File: src/rtl/sc_shiftseq_pkg.sv
// sc_shiftseq_pkg -- shared types and constants for the shift sequencer.
// Holds the sequencer state encoding and the 2-bit shift-selection codes
// understood by the downstream shift register.
package sc_shiftseq_pkg;

    typedef enum logic [1:0] {
        ST_IDLE  = 2'd0,
        ST_LOAD  = 2'd1,
        ST_SHIFT = 2'd2,
        ST_DONE  = 2'd3
    } shiftseq_state_t;

    // Shift-selection codes; 2'b11 is never driven.
    localparam logic [1:0] SHIFT_HOLD  = 2'b00;
    localparam logic [1:0] SHIFT_LEFT  = 2'b01;
    localparam logic [1:0] SHIFT_RIGHT = 2'b10;

    // Map the command direction bit (0 = left, 1 = right) onto a shift code.
    function automatic logic [1:0] dirToCode(input logic dir);
        return dir ? SHIFT_RIGHT : SHIFT_LEFT;
    endfunction

endpackage

File: src/rtl/sc_shiftseq_counter.sv
// sc_shiftseq_counter -- loadable down-counter with zero flag.
// Counts the remaining single-bit shifts of the current command.
// Decrement never wraps below zero.
module sc_shiftseq_counter #(
    parameter int CounterWIDTH = 4
) (
    input  logic                    clk,
    input  logic                    rst_n,
    input  logic                    load,
    input  logic [CounterWIDTH-1:0] loadValue,
    input  logic                    decrement,
    output logic [CounterWIDTH-1:0] count,
    output logic                    zero
);

    logic [CounterWIDTH-1:0] countReg;

    // Load has priority over decrement; decrement stops at zero.
    always_ff @(posedge clk or negedge rst_n) begin
        if (!rst_n) begin
            countReg <= '0;
        end else if (load) begin
            countReg <= loadValue;
        end else if (decrement && (countReg != '0)) begin
            countReg <= countReg - CounterWIDTH'(1);
        end
    end

    assign count = countReg;
    assign zero  = (countReg == '0);

endmodule

File: src/rtl/sc_shift_sequencer.sv
// sc_shift_sequencer -- sequences a downstream shift register through
// LOAD, a counted run of single-bit shifts, and a DONE pulse.
// Optional feature: define SC_SHIFTSEQ_ABORT_EN to add SC_ShiftSEQ_abort_In,
// which forces DONE from LOAD or SHIFT and drops the shift code at once.
// All outputs except cmdReady are registered from the current state, so
// they trail the state register by one edge; cmdReady is decoded directly
// from the state so an accept can happen on the first edge in IDLE.
module sc_shift_sequencer
    import sc_shiftseq_pkg::*;
#(
    parameter int ShiftSEQ_DATAWIDTH  = 8,
    parameter int ShiftSEQ_COUNTWIDTH = 4
) (
    input  logic                           SC_ShiftSEQ_CLOCK_50,
    input  logic                           SC_ShiftSEQ_RESET_InLow,
    input  logic                           SC_ShiftSEQ_cmdValid_In,
    output logic                           SC_ShiftSEQ_cmdReady_Out,
    input  logic                           SC_ShiftSEQ_cmdDir_In,
    input  logic [ShiftSEQ_COUNTWIDTH-1:0] SC_ShiftSEQ_cmdCount_In,
    input  logic [ShiftSEQ_DATAWIDTH-1:0]  SC_ShiftSEQ_cmdData_InBUS,
    output logic [ShiftSEQ_DATAWIDTH-1:0]  SC_ShiftSEQ_data_OutBUS,
    output logic                           SC_ShiftSEQ_load_OutLow,
    output logic [1:0]                     SC_ShiftSEQ_shiftselection_Out,
    output logic                           SC_ShiftSEQ_busy_Out,
    output logic                           SC_ShiftSEQ_done_Out
`ifdef SC_SHIFTSEQ_ABORT_EN
    ,
    input  logic                           SC_ShiftSEQ_abort_In
`endif
);

    shiftseq_state_t                stateReg;
    logic                           dirReg;
    logic [ShiftSEQ_DATAWIDTH-1:0]  dataReg;
    logic [ShiftSEQ_DATAWIDTH-1:0]  dataOutReg;
    logic                           loadNReg;
    logic [1:0]                     selReg;
    logic                           busyReg;
    logic                           doneReg;

    logic                           acceptCmd;
    logic                           countDec;
    logic                           countLast;
    logic                           countZero;
    logic [ShiftSEQ_COUNTWIDTH-1:0] countValue;

    assign SC_ShiftSEQ_cmdReady_Out = (stateReg == ST_IDLE);
    assign acceptCmd = SC_ShiftSEQ_cmdValid_In && SC_ShiftSEQ_cmdReady_Out;
    assign countDec  = (stateReg == ST_SHIFT);
    // The shift now in progress is the last one of the command.
    assign countLast = (countValue == ShiftSEQ_COUNTWIDTH'(1));

`ifdef SC_SHIFTSEQ_ABORT_EN
    logic abortHit;
    assign abortHit = SC_ShiftSEQ_abort_In &&
                      ((stateReg == ST_LOAD) || (stateReg == ST_SHIFT));
`endif

    // The shift count is captured straight into the down-counter on accept.
    sc_shiftseq_counter #(
        .CounterWIDTH(ShiftSEQ_COUNTWIDTH)
    ) u_counter (
        .clk       (SC_ShiftSEQ_CLOCK_50),
        .rst_n     (SC_ShiftSEQ_RESET_InLow),
        .load      (acceptCmd),
        .loadValue (SC_ShiftSEQ_cmdCount_In),
        .decrement (countDec),
        .count     (countValue),
        .zero      (countZero)
    );

    // Sequencer FSM with its registered outputs.
    always_ff @(posedge SC_ShiftSEQ_CLOCK_50 or negedge SC_ShiftSEQ_RESET_InLow) begin
        if (!SC_ShiftSEQ_RESET_InLow) begin
            stateReg   <= ST_IDLE;
            dirReg     <= 1'b0;
            dataReg    <= '0;
            dataOutReg <= '0;
            loadNReg   <= 1'b1;
            selReg     <= SHIFT_HOLD;
            busyReg    <= 1'b0;
            doneReg    <= 1'b0;
        end else begin
            // Outputs present the state held during the cycle just ended.
            loadNReg <= (stateReg != ST_LOAD);
            busyReg  <= (stateReg != ST_IDLE);
            doneReg  <= (stateReg == ST_DONE);
            selReg   <= (stateReg == ST_SHIFT) ? dirToCode(dirReg) : SHIFT_HOLD;
            if (stateReg == ST_LOAD) begin
                dataOutReg <= dataReg;
            end

            case (stateReg)
                ST_IDLE: begin
                    if (acceptCmd) begin
                        dirReg   <= SC_ShiftSEQ_cmdDir_In;
                        dataReg  <= SC_ShiftSEQ_cmdData_InBUS;
                        stateReg <= ST_LOAD;
                    end
                end
                ST_LOAD: begin
                    stateReg <= countZero ? ST_DONE : ST_SHIFT;
                end
                ST_SHIFT: begin
                    if (countLast) begin
                        stateReg <= ST_DONE;
                    end
                end
                ST_DONE: begin
                    stateReg <= ST_IDLE;
                end
                default: begin
                    stateReg <= ST_IDLE;
                end
            endcase

`ifdef SC_SHIFTSEQ_ABORT_EN
            // Abort overrides the normal transition and stops shifting now.
            if (abortHit) begin
                stateReg <= ST_DONE;
                selReg   <= SHIFT_HOLD;
            end
`endif
        end
    end

    assign SC_ShiftSEQ_data_OutBUS        = dataOutReg;
    assign SC_ShiftSEQ_load_OutLow        = loadNReg;
    assign SC_ShiftSEQ_shiftselection_Out = selReg;
    assign SC_ShiftSEQ_busy_Out           = busyReg;
    assign SC_ShiftSEQ_done_Out           = doneReg;

endmodule
File: config.mk
export PLATFORM = ihp-sg13g2
export DESIGN_NAME = sc_shift_sequencer
export DESIGN_NICKNAME = d
export VERILOG_FILES = /design/src/rtl/sc_shiftseq_pkg.sv /design/src/rtl/sc_shiftseq_counter.sv /design/src/rtl/sc_shift_sequencer.sv
export SDC_FILE = /design/constraint.sdc
export NUM_CORES = 1
export LEC_CHECK = 0
export ABC_CLOCK_PERIOD_IN_PS = 1420
export BUFFER_PORTS_ARGS = -buffer_cell sg13g2_buf_2
export CORE_UTILIZATION = 40
export DETAILED_ROUTE_END_ITERATION = 8
export HOLD_SLACK_MARGIN = 0.02
export SLEW_MARGIN = 15
export SYNTH_ARGS = -nofsm -noshare
export SYNTH_HDL_FRONTEND = slang
export SYNTH_HIERARCHICAL = 1
export SYNTH_SLANG_ARGS = --single-unit
File: constraint.sdc
create_clock -name SC_ShiftSEQ_CLOCK_50 -period 1.42 [get_ports SC_ShiftSEQ_CLOCK_50]
set_clock_uncertainty 0.05 [all_clocks]
set_input_delay 0.071 -clock SC_ShiftSEQ_CLOCK_50 [delete_from_list [all_inputs] [get_ports SC_ShiftSEQ_CLOCK_50]]
set_output_delay 0.071 -clock SC_ShiftSEQ_CLOCK_50 [all_outputs]
set_load 0.005 [all_outputs]
Word level (Yosys, flattened, before mapping)
Cells that the tools add are included.
{"block": "classes", "add_sub_neg": 1, "eq_ne": 7, "mux": 8, "reduce_logical": 9}
{"operator": "two-way mux 2 bit", "n": 4}
{"operator": "two-way mux 4 bit", "n": 2}
{"operator": "one-hot mux 2 bit (4 select lines)", "n": 1}
{"operator": "== test 2 bit (second input constant)", "n": 2}
{"operator": "== test 4 x 1 -> 1 bit (second input constant)", "n": 1}
{"operator": "zero test 4 bit", "n": 1}
{"operator": "!= test 2 x 1 -> 1 bit (second input constant)", "n": 2}
{"operator": "AND reduction 2 bit", "n": 2}
{"operator": "nonzero test 2 bit", "n": 2}
{"operator": "nonzero test 4 bit", "n": 1}
{"operator": "subtractor 4 x 1 -> 4 bit (second input constant)", "n": 1}
{"operator": "== test 2 x 1 -> 1 bit (second input constant)", "n": 1}
{"operator": "logical AND 1 bit", "n": 2}
{"operator": "zero test 2 bit", "n": 1}
{"operator": "!= test 2 bit (second input constant)", "n": 1}
{"operator": "two-way mux 1 bit", "n": 1}
{"block": "word_totals", "reg_bits": 28, "input_bits": 16, "out_inout_bits": 14}

Depth between registers and ports, before layout
Gate-level depths: netlist (run 1).
{"block": "logic_depth", "ltp_word": 4, "ltp_mapped": 7}

By module
Netlist (run 1), hierarchy kept.
{"module": "sc_shift_sequencer", "instances": 1, "cells_each": 60, "area_per_inst_um2": 1671.0, "seq_area_each_um2": 1175.7}
{"module": "sc_shiftseq_counter", "instances": 1, "cells_each": 24, "area_per_inst_um2": 402.8, "seq_area_each_um2": 196.0}

Worst setup path before layout (run 1)
OpenSTA, ideal clock, no wires.
{"block": "synth_timing", "kind": "register -> register", "startpoint": "register stateReg[0]", "endpoint": "register u_counter.countReg[0], in the netlist u_counter/count[0]", "arrival_time_ps": 717, "required_time_ps": 1248, "path_slack_ps": 532, "path_stages_with_launch": 6, "n_path_buf": 1, "path_cell_list": "dfrbpq_1 -> nor2_2 -> nand2_2 -> buf_8 -> inv_1 -> mux2_1"}
{"block": "synth_between", "elab_chain_cells": 3, "elab_cells_between_ends": 6}
{"element": "from (decl)", "line_no": "sc_shift_sequencer.sv:32", "source": "shiftseq_state_t stateReg;"}
{"element": "from (signal assigned)", "line_no": "sc_shift_sequencer.sv:102", "source": "stateReg <= countZero ? ST_DONE : ST_SHIFT;"}
{"element": "zero test 2 bit (*)", "line_no": "sc_shift_sequencer.sv:47", "source": "assign SC_ShiftSEQ_cmdReady_Out = (stateReg == ST_IDLE);"}
{"element": "net SC_ShiftSEQ_cmdReady_Out", "line_no": "sc_shift_sequencer.sv:17", "source": "output logic SC_ShiftSEQ_cmdReady_Out,"}
{"element": "logical AND 1 bit (*)", "line_no": "sc_shift_sequencer.sv:48", "source": "assign acceptCmd = SC_ShiftSEQ_cmdValid_In && SC_ShiftSEQ_cmdReady_Out;"}
{"element": "net acceptCmd", "line_no": "sc_shift_sequencer.sv:41", "source": "logic acceptCmd;"}
{"element": "two-way mux 4 bit / nonzero test 2 bit (equally long branches)"}
{"element": "to (signal assigned)", "line_no": "sc_shiftseq_counter.sv:23", "source": "countReg <= loadValue;"}
{"element": "to (signal assigned)", "line_no": "sc_shiftseq_counter.sv:25", "source": "countReg <= countReg - CounterWIDTH'(1);"}
{"element": "to (decl)", "line_no": "sc_shiftseq_counter.sv:16", "source": "logic [CounterWIDTH-1:0] countReg;"}
Mark *: on every way through the listed nets, which the timed path passes. The rest lies on a longest branch.
A chain may end at the register's enable or synchronous reset.

Worst setup path in the final report (run 1)
{"block": "layout_timing", "startpoint": "register stateReg[0]", "endpoint": "register u_counter.countReg[2], in the netlist u_counter/count[2]"}
{"block": "layout_between", "elab_chain_cells": 3, "elab_cells_between_ends": 6}
{"element": "zero test 2 bit (*)", "line_no": "sc_shift_sequencer.sv:47"}
{"element": "logical AND 1 bit (*)", "line_no": "sc_shift_sequencer.sv:48"}
{"element": "net acceptCmd", "line_no": "sc_shift_sequencer.sv:41"}
{"element": "two-way mux 4 bit / nonzero test 2 bit (equally long branches)"}
Marked as above.

==> results.toml, run 1 <==
[floorplanning]
chipWidth_um = 107
core.rowCount = 18
pin_count = 30
die-height_um = 107
initial_utilization_pct = 42.6
design.core.area_mm2 = 0.00487
dieArea_mm2 = 0.0115
nWellTaps = 0

[critical_path]
worst_setup_path_end_kind = "flip-flop"
worstSetupStartpointType = "flip-flop"
crit_required_ps = 1440
reg2reg_setup_slack_ps = 370
critical_path_peak_fanout = 8
critical_path_class = "flip-flop to flip-flop"
worst_ep_arrival_time_ps = 1070

[status]
status = "complete, no violations"

[yosys]
netlist.area_leader.share_pct = 66.1
synth_largest_area_cell = "sg13g2_dfrbpq_1"
synth-seq-area-share_pct = 66.1
synthesized_netlist_cell_count = 84
post_synthesis_instance_area_mm2 = 0.00207
post_synth.cell_area_avg_um2 = 24.7
syn-num-nets = 100
synthesis.yosys.warnings = 4
post_synth_num_cell_types = 21
ys_ff_latch = 28
synth_area_leaders = "sg13g2_dfrbpq_1 66%, sg13g2_mux2_1 16%, sg13g2_nand2b_1 2.6%, sg13g2_buf_8 2.3%, sg13g2_inv_1 1.6%"

[timing]
final-hold-violation-count = 0
grt_setup_unrepaired = "false"
total_neg_setup_slack_ps = 0
setup_viol = 0
number_of_max_fanout_violations_in_the_final_report = 0
worst_case_setup_margin_in_the_final_layout_ps = 370
period_minus_ws_final_ps = 1050
slew_headroom_pct = 90.8
maxClockFrequency_ghz = 0.952
post-route-period-util_pct = 74.0
timing_worst_slew_pin_value_ps = 231
whs_ps = 38.9
maxSlewViolCount = 0

[clock_network]
cts.reportedPaths.clkPinSlew_ps = 50
clock_latency_on_the_worst_skew_pair_ps = 190
hold_buffers = 8
root_buffer = "sg13g2_buf_4"
tritoncts = "built"
ctsResizeCount = 0
clkSinkCount = 28
clockBufferDepth = 2
cts_htree_levels = 2
post-cts-setup-buffer-count = 0
tritoncts.num_buffers = 5

[global_routing]
first_pass_grt_wire_length_um = 4960
globalRoute.busiestLayer = "Metal2"
metal2_usage_pct = 10.9
grtUsageTotal_pct = 4.13
grtUsagemetal4_pct = 0
grt_pass1_vias = 741
grt_antenna_before_repair = 0
grt.metal3_usage_pct = 6.22
grt_overflow_total = 0
largest_net_degree_at_the_start_of_global_routing = 9

[detailed_routing]
antenna_violation_net_count_after_detailed_routing = 0
drt_iter0_markers = 22
detail_route.drc_violations = 0
tritonroute_pass_1_iters = 3
metal2_routed_length_um = 1850
average_wire_length_per_cell_after_detail_routing_um = 24.1
wl_um = 3240
routed_via_density = 5.44
metal4_length_um = 14
via_count = 729
dr_wl_metal3_um = 1370

[final_layout]
areaGrowthSynthToFinish_pct = 25.8
final_core_util_pct = 53.6
drive_gt1_share_pct = 29.9
commonest_non_fill_non_tap_cells_in_the_layout = "29 x sg13g2_buf_2, 28 x sg13g2_dfrbpq_1, 18 x sg13g2_mux2_1"
layout.nets = 152
mostFrequentLayoutCell = "sg13g2_buf_2"
insertedDiodeCount = 0

[place]
port-buffer-count = 29
gp_congestion = 0.471
place_ws_ps = 365
place.detailed.hpwl_um = 2530

[power]
cellLeakagePower_nw = 158
ir_worst_vdd_mv = 4.11
power_per_cell_area_mw_per_mm2 = 1030

[flow_run]
max_cap_viol_count = 0

[worst_hold_path]
hold_path_class = "input port to flip-flop"
-- path summary, 6_finish.rpt --
kind | start | endpoint | cells after the start
setup / recovery | stateReg[0] | u_counter/count[2] | 6
hold / removal | SC_ShiftSEQ_cmdData_InBUS[6] | dataReg[6] | 2
setup reg to reg | stateReg[0] | u_counter/count[2] | 6
hold reg to reg | dirReg | SC_ShiftSEQ_shiftselection_Out[0] | 1
max in group asynchronous | SC_ShiftSEQ_RESET_InLow | SC_ShiftSEQ_data_OutBUS[6] | 3
min in group asynchronous | SC_ShiftSEQ_RESET_InLow | dirReg | 1
-- area by class of cell --
cell class              count  area [um^2]
flip-flops and latches     28         1370
multi-input cells          48          622
repair buffers             47          510
fillers                   271         2260
clock buffers               5         72.6
inverters                   6         32.7
-- stage by stage --
| step | area (um^2) | power, W | std cells |
|---|---|---|---|
| 2_1_floorplan | 2070 | 0.00218 | 84 |
| 3_3_place_gp | 2340 | 0.00239 | 117 |
| 3_5_place_dp | 2340 | 0.00242 | 117 |
| 4_1_cts | 2540 | 0.00271 | 130 |
| 5_1_grt | 2610 | 0.00283 | 134 |
| 6_report | 2610 | 0.00268 | 134 |
-- registers in the layout, indices dropped and copies added (netlist names) --
| name | flops |
|---|---|
| SC_ShiftSEQ_busy_Out | 1 |
| SC_ShiftSEQ_data_OutBUS | 8 |
| SC_ShiftSEQ_done_Out | 1 |
| SC_ShiftSEQ_load_OutLow | 1 |
| SC_ShiftSEQ_shiftselection_Out | 2 |
| dataReg | 8 |
| dirReg | 1 |
| stateReg | 2 |
| u_counter/count | 4 |
-- kinds of logic after synthesis --
| family | share of synthesized area (%) |
|---|---|
| buf+inv | 3.85 |
| flops | 66.1 |
| simple gates | 11.5 |
| mux | 15.7 |
| compound gates | 2.80 |
-- report_power, final --
group	switching, W	internal, W	total, W
clock	0.000147	0.000130	0.000277
combinational	0.000254	0.000414	0.000668
sequential	0.000145	0.00159	0.00174
total	0.000545	0.00214	0.00268
-- worst max-delay path: stages (launching register included) --
cell             delay, ps
sg13g2_dfrbpq_1        210
sg13g2_nor2_2          120
sg13g2_nand2_2         160
sg13g2_inv_1           180
sg13g2_nor2_1           60
sg13g2_nand4_1          60
sg13g2_nand3_1          90
-- synth_stat cells --
cell             count
sg13g2_a21oi_1       1
sg13g2_a22oi_1       2
sg13g2_and2_1        2
sg13g2_buf_8         2
sg13g2_dfrbpq_1     28
sg13g2_inv_1         6
sg13g2_mux2_1       18
sg13g2_nand2_1       3
sg13g2_nand2_2       1
sg13g2_nand2b_1      6
sg13g2_nand2b_2      1
sg13g2_nand3_1       1
sg13g2_nand4_1       1
sg13g2_nor2_1        3
sg13g2_nor2_2        1
sg13g2_nor2b_1       1
sg13g2_nor3_1        1
sg13g2_nor4_1        1
sg13g2_nor4_2        1
sg13g2_o21ai_1       3
sg13g2_or3_2         1
-- metal layers --
| metal | up-vias | share of wire, % |
|---|---|---|
| Metal4 | 0 | 0.43 |
| Metal2 | 313 | 57 |
| Metal5 | - | 0 |
| Metal1 | 412 | - |
| Metal3 | 4 | 42 |
Power figures use the tool's default switching activity.
==> run 2, diff against run 1 <==
--- a/config.mk
+++ b/config.mk
@@ -5,11 +5,12 @@
 export SDC_FILE = /design/constraint.sdc
 export NUM_CORES = 1
 export LEC_CHECK = 0
-export ABC_CLOCK_PERIOD_IN_PS = 1420
+export ABC_CLOCK_PERIOD_IN_PS = 900
 export BUFFER_PORTS_ARGS = -buffer_cell sg13g2_buf_2
 export CORE_UTILIZATION = 40
 export DETAILED_ROUTE_END_ITERATION = 8
 export HOLD_SLACK_MARGIN = 0.02
+export PLACE_DENSITY = 0.66
 export SLEW_MARGIN = 15
 export SYNTH_ARGS = -nofsm -noshare
 export SYNTH_HDL_FRONTEND = slang
==> constraint.sdc (replaced) <==
create_clock -name SC_ShiftSEQ_CLOCK_50 -period 0.9 [get_ports SC_ShiftSEQ_CLOCK_50]
set_clock_uncertainty 0.05 [all_clocks]
set_input_delay 0.045 -clock SC_ShiftSEQ_CLOCK_50 [delete_from_list [all_inputs] [get_ports SC_ShiftSEQ_CLOCK_50]]
set_output_delay 0.045 -clock SC_ShiftSEQ_CLOCK_50 [all_outputs]
set_load 0.005 [all_outputs]
==> results.toml, run 2 (synthesized netlist as in run 1, its figures left out) <==
[clock_network]
tritoncts.num_buffers = 5
root_buffer = "sg13g2_buf_4"
clock_latency_on_the_worst_skew_pair_ps = 190
clockBufferDepth = 2
cts_htree_levels = 2
cts.reportedPaths.clkPinSlew_ps = 50
clkSinkCount = 28
post-cts-setup-buffer-count = 0
tritoncts = "built"

[place]
place_ws_ps = 22.5
dpl_cell_area_mm2 = 0.00237
port-buffer-count = 29
gp_congestion = 0.472
place.detailed.hpwl_um = 2440

[detailed_routing]
metal4_length_um = 2
detail_route.drc_violations = 0
wl_um = 3170
average_wire_length_per_cell_after_detail_routing_um = 22.5
via_count = 757
drt_iter0_markers = 32
tritonroute_pass_1_iters = 4
metal2_routed_length_um = 1800
dr_wl_metal3_um = 1370
antenna_violation_net_count_after_detailed_routing = 0
routed_via_density = 5.37

[final_layout]
mostFrequentLayoutCell = "sg13g2_buf_2"
areaGrowthSynthToFinish_pct = 29.2
nFillCells = 269
insertedDiodeCount = 0
fin_area_mm2 = 0.00268
layout.nets = 159
commonest_non_fill_non_tap_cells_in_the_layout = "30 x sg13g2_buf_2, 26 x sg13g2_dfrbpq_1, 18 x sg13g2_mux2_1"
drive_gt1_share_pct = 31.2

[floorplanning]
design.core.area_mm2 = 0.00487
die-height_um = 107
core.rowCount = 18
pin_count = 30
initial_utilization_pct = 42.6
dieArea_mm2 = 0.0115
chipWidth_um = 107
nWellTaps = 0

[timing]
worst_case_setup_margin_in_the_final_layout_ps = 38.2
setup_viol = 0
timing_worst_slew_pin_value_ps = 214
period_minus_ws_final_ps = 862
grt_setup_unrepaired = "true"
final-hold-violation-count = 0
number_of_max_fanout_violations_in_the_final_report = 0
slew_headroom_pct = 91.5
maxSlewViolCount = 0
post-route-period-util_pct = 95.8
maxClockFrequency_ghz = 1.16

[global_routing]
grt_overflow_total = 0
first_pass_grt_wire_length_um = 5190
grt_pass1_vias = 832
grtUsageTotal_pct = 4.31
grt_antenna_before_repair = 0
largest_net_degree_at_the_start_of_global_routing = 9

[status]
status = "complete, no violations"

[flow_run]
max_cap_viol_count = 0

[power]
cellLeakagePower_nw = 154
power_per_cell_area_mw_per_mm2 = 1600
ir_worst_vdd_mv = 6.21

[critical_path]
worst_ep_arrival_time_ps = 880
worst_setup_path_end_kind = "flip-flop"
critical_path_peak_fanout = 5
worstSetupStartpointType = "flip-flop"
crit_required_ps = 920
critical_path_class = "flip-flop to flip-flop"

[worst_hold_path]
hold_path_class = "input port to async pin"
-- run 2: cell types whose count changed in the layout (fill, tap and decap cells not counted) --
cell                  change
sg13g2_dfrbpq_2           +2
sg13g2_buf_1              +5
sg13g2_buf_2              +1
sg13g2_dfrbpq_1           -2
sg13g2_inv_1              -2
sg13g2_dlygate4sd3_1      +2
sg13g2_inv_2              +2
sg13g2_buf_4              -1
-- run 2: routing by layer --
layer	share of wire, %	track usage, %
Metal2	57	10.7
Metal3	43	7.01
Metal5	0	0
Metal4	0.063	0
-- run 2: worst paths after layout --
path                                                        endpoint  cells after the start               startpoint  slack, ps
setup / recovery                                  u_counter/count[1]                      5              stateReg[0]         40
hold / removal                            SC_ShiftSEQ_data_OutBUS[5]                      1  SC_ShiftSEQ_RESET_InLow         40
setup reg to reg                                  u_counter/count[1]                      5              stateReg[0]         40
hold reg to reg                    SC_ShiftSEQ_shiftselection_Out[0]                      1                   dirReg        230
max in group asynchronous                                 dataReg[7]                      2  SC_ShiftSEQ_RESET_InLow        480
min in group SC_ShiftSEQ_CLOCK_50  SC_ShiftSEQ_shiftselection_Out[0]                      1                   dirReg        230
-- run 2: worst max-delay path, cell delays in order (launching register included) --
cell and delay, ps:
sg13g2_dfrbpq_2 200, sg13g2_nand2b_1 110, sg13g2_inv_2 50, sg13g2_nand2b_2 80, sg13g2_or3_2 180, sg13g2_a22oi_1 70
-- run 2: area by class of cell --
cell class	instances	area, um^2	share of cell area (%)
sequential	28	1380	51.3
multi-input combinational	48	622	23.2
clock buffer	5	72.6	2.71
timing repair buffer	54	573	21.4
inverter	6	36.3	1.35
-- run 2: what timing repair did --
item                                    CTS  global route
hold endpoints to repair                 14             0
hold buffers                             14             0
endpoints found under the setup margin    0             3
gates resized for setup                   0             4
-- run 2: power by group --
part           internal (W)  switching, W
sequential          0.00252      0.000212
clock              0.000205      0.000240
combinational      0.000695      0.000422
-- run 2: stage by stage --
step | utilization (%) | power, W | hold WS, ps | instances | TNS [ps]
after global placement | 48.7 | 0.00382 | 164 | 122 | 0
final | 55.1 | 0.00430 | 36.2 | 141 | 0
after detailed placement | 48.7 | 0.00385 | 165 | 122 | 0
after CTS | 54.9 | 0.00433 | 30.4 | 141 | 0
after global routing | 55.1 | 0.00453 | 31.4 | 141 | -8.87
after floorplan | - | 0.00344 | 92.0 | 84 | 0
==> run 3, diff against run 2 <==
--- a/config.mk
+++ b/config.mk
@@ -11,6 +11,7 @@
 export DETAILED_ROUTE_END_ITERATION = 8
 export HOLD_SLACK_MARGIN = 0.02
 export PLACE_DENSITY = 0.66
+export SETUP_SLACK_MARGIN = 0.02
 export SLEW_MARGIN = 15
 export SYNTH_ARGS = -nofsm -noshare
 export SYNTH_HDL_FRONTEND = slang
==> constraint.sdc (replaced) <==
create_clock -name SC_ShiftSEQ_CLOCK_50 -period 0.9 [get_ports SC_ShiftSEQ_CLOCK_50]
set_clock_uncertainty 0.05 [all_clocks]
set_input_delay 0.09 -clock SC_ShiftSEQ_CLOCK_50 [delete_from_list [all_inputs] [get_ports SC_ShiftSEQ_CLOCK_50]]
set_output_delay 0.09 -clock SC_ShiftSEQ_CLOCK_50 [all_outputs]
set_load 0.005 [all_outputs]
==> results.toml, run 3 (synthesized netlist as in run 1, its figures left out) <==
[critical_path]
launch_point_of_the_worst_reg_to_reg_path = "stateReg[0]"
critical_path_class = "flip-flop to flip-flop"
crit_required_ps = 920
worst_ep_arrival_time_ps = 900
crit_start = "stateReg[0]"
critical_path_peak_fanout = 5
worstSetupStartpointType = "flip-flop"
worst_setup_path_end_kind = "flip-flop"

[power]
p_switching_w = 0.000906
share_comb_of_total_power_pct = 26.5
share_clk_of_total_power_pct = 10.2
seqPwrFrac_pct = 63.4
cellLeakagePower_nw = 163
fin_total_pwr_w = 0.00434
cell_internal_pwr_w = 0.00343
ir_worst_vdd_mv = 9.03
netSwitchingFraction_pct = 20.9
power_per_cell_area_mw_per_mm2 = 1720

[floorplanning]
design.core.area_mm2 = 0.00487
die-height_um = 107
nWellTaps = 0
initial_utilization_pct = 42.6
core.rowCount = 18
chipWidth_um = 107
dieArea_mm2 = 0.0115
pin_count = 30

[timing]
setup_viol = 0
timing_worst_slew_pin_value_ps = 203
post-route-period-util_pct = 97.3
total_neg_setup_slack_ps = 0
number_of_max_fanout_violations_in_the_final_report = 0
grt_setup_unrepaired = "true"
period_minus_ws_final_ps = 876
maxSlewViolCount = 0
slew_headroom_pct = 91.9
final-hold-violation-count = 0
maxClockFrequency_ghz = 1.14

[final_layout]
mostFrequentLayoutCell = "sg13g2_buf_2"
register_area_mm2 = 0.00138
layout.nets = 148
finish.cell_count_without_fillers = 130
insertedDiodeCount = 0
nFillCells = 266
final_core_util_pct = 51.8
commonest_non_fill_non_tap_cells_in_the_layout = "36 x sg13g2_buf_2, 24 x sg13g2_dfrbpq_1, 18 x sg13g2_mux2_1"
areaGrowthSynthToFinish_pct = 21.4
drive_gt1_share_pct = 41.5
total_area_of_multi_input_combinational_cells_um2 = 631

[worst_hold_path]
hold_path_class = "input port to flip-flop"
startpoint_of_the_most_critical_hold_path = "SC_ShiftSEQ_cmdData_InBUS[3]"

[clock_network]
cts_htree_levels = 2
tritoncts = "built"
cts.reportedPaths.clkPinSlew_ps = 50
clockBufferDepth = 2
tritoncts.num_buffers = 5
clkSinkCount = 28
clock_latency_on_the_worst_skew_pair_ps = 190
root_buffer = "sg13g2_buf_4"

[detailed_routing]
wl_um = 3290
antenna_violation_net_count_after_detailed_routing = 0
routed_via_density = 5.69
via_count = 740
tritonroute_pass_1_iters = 4
drt_iter0_markers = 28
detail_route.drc_violations = 0
average_wire_length_per_cell_after_detail_routing_um = 25.3

[place]
place.detailed.hpwl_um = 2580
port-buffer-count = 29
dpl.cell_count = 122
gp_congestion = 0.471

[global_routing]
grt_overflow_total = 0
grt_antenna_before_repair = 0
first_pass_grt_wire_length_um = 5100
grtUsageTotal_pct = 4.25
grt_pass1_vias = 813
largest_net_degree_at_the_start_of_global_routing = 9

[flow_run]
max_cap_viol_count = 0

[status]
status = "complete, no violations"
[run 3: critical path: stages (launching register included)]
cell             delay (ps)
sg13g2_dfrbpq_2         210
sg13g2_nand2b_1         110
sg13g2_inv_2             50
sg13g2_nand2b_2          80
sg13g2_or3_2            180
sg13g2_a22oi_1           70
[run 3: through the flow]
| step | setup WS, ps | hold WS (ps) | area [um^2] |
|---|---|---|---|
| after floorplan | 30.1 | 137 | 2080 |
| final | 24.2 | 35.2 | 2520 |
| after CTS | 27.5 | 30.0 | 2500 |
| after detailed placement | 8.16 | 206 | 2380 |
| after global placement | 44.4 | 210 | 2380 |
| after global routing | -3.93 | 21.3 | 2520 |
[run 3: what timing repair did]
item                       in CTS  in global routing
gates resized for setup         2                  8
setup endpoints to repair       2                  4
hold buffers                    2                  0
pin swaps                       0                  2
hold endpoints to repair        2                  0
setup buffers                   1                  0
[run 3: worst paths after layout]
kind,endpoint,slack [ps],cells after the start
hold reg to reg,SC_ShiftSEQ_shiftselection_Out[0],220,1
max in group asynchronous,dataReg[4],500,2
hold / removal,dataReg[3],40,2
setup reg to reg,u_counter/count[1],20,5
min in group asynchronous,stateReg[1],100,1
setup / recovery,u_counter/count[1],20,5
[run 3: power groups by stage]
stage / Combinational [W] / Clock (W) / Sequential, W
finish: 0.00115 / 0.000441 / 0.00275
global route: 0.00127 / 0.000495 / 0.00280
detailed placement: 0.00112 / 0 / 0.00276
floorplan: 0.000716 / 0 / 0.00272
global placement: 0.00109 / 0 / 0.00273
CTS: 0.00114 / 0.000453 / 0.00275
[run 3: area by class of cell]
type	instances	area share [%]
Sequential cell	28	54.8
Multi-Input combinational cell	48	25.1
Timing Repair Buffer	43	15.7
Clock buffer	5	2.88
Inverter	6	1.59
[run 3: routing by layer]
metal | GRT usage, % | vias to the layer above | routed length (um)
Metal1 | - | 402 | -
Metal2 | 10.6 | 330 | 1820
Metal3 | 6.84 | 8 | 1440
Metal4 | 0 | 0 | 40
Metal5 | 0 | - | 0
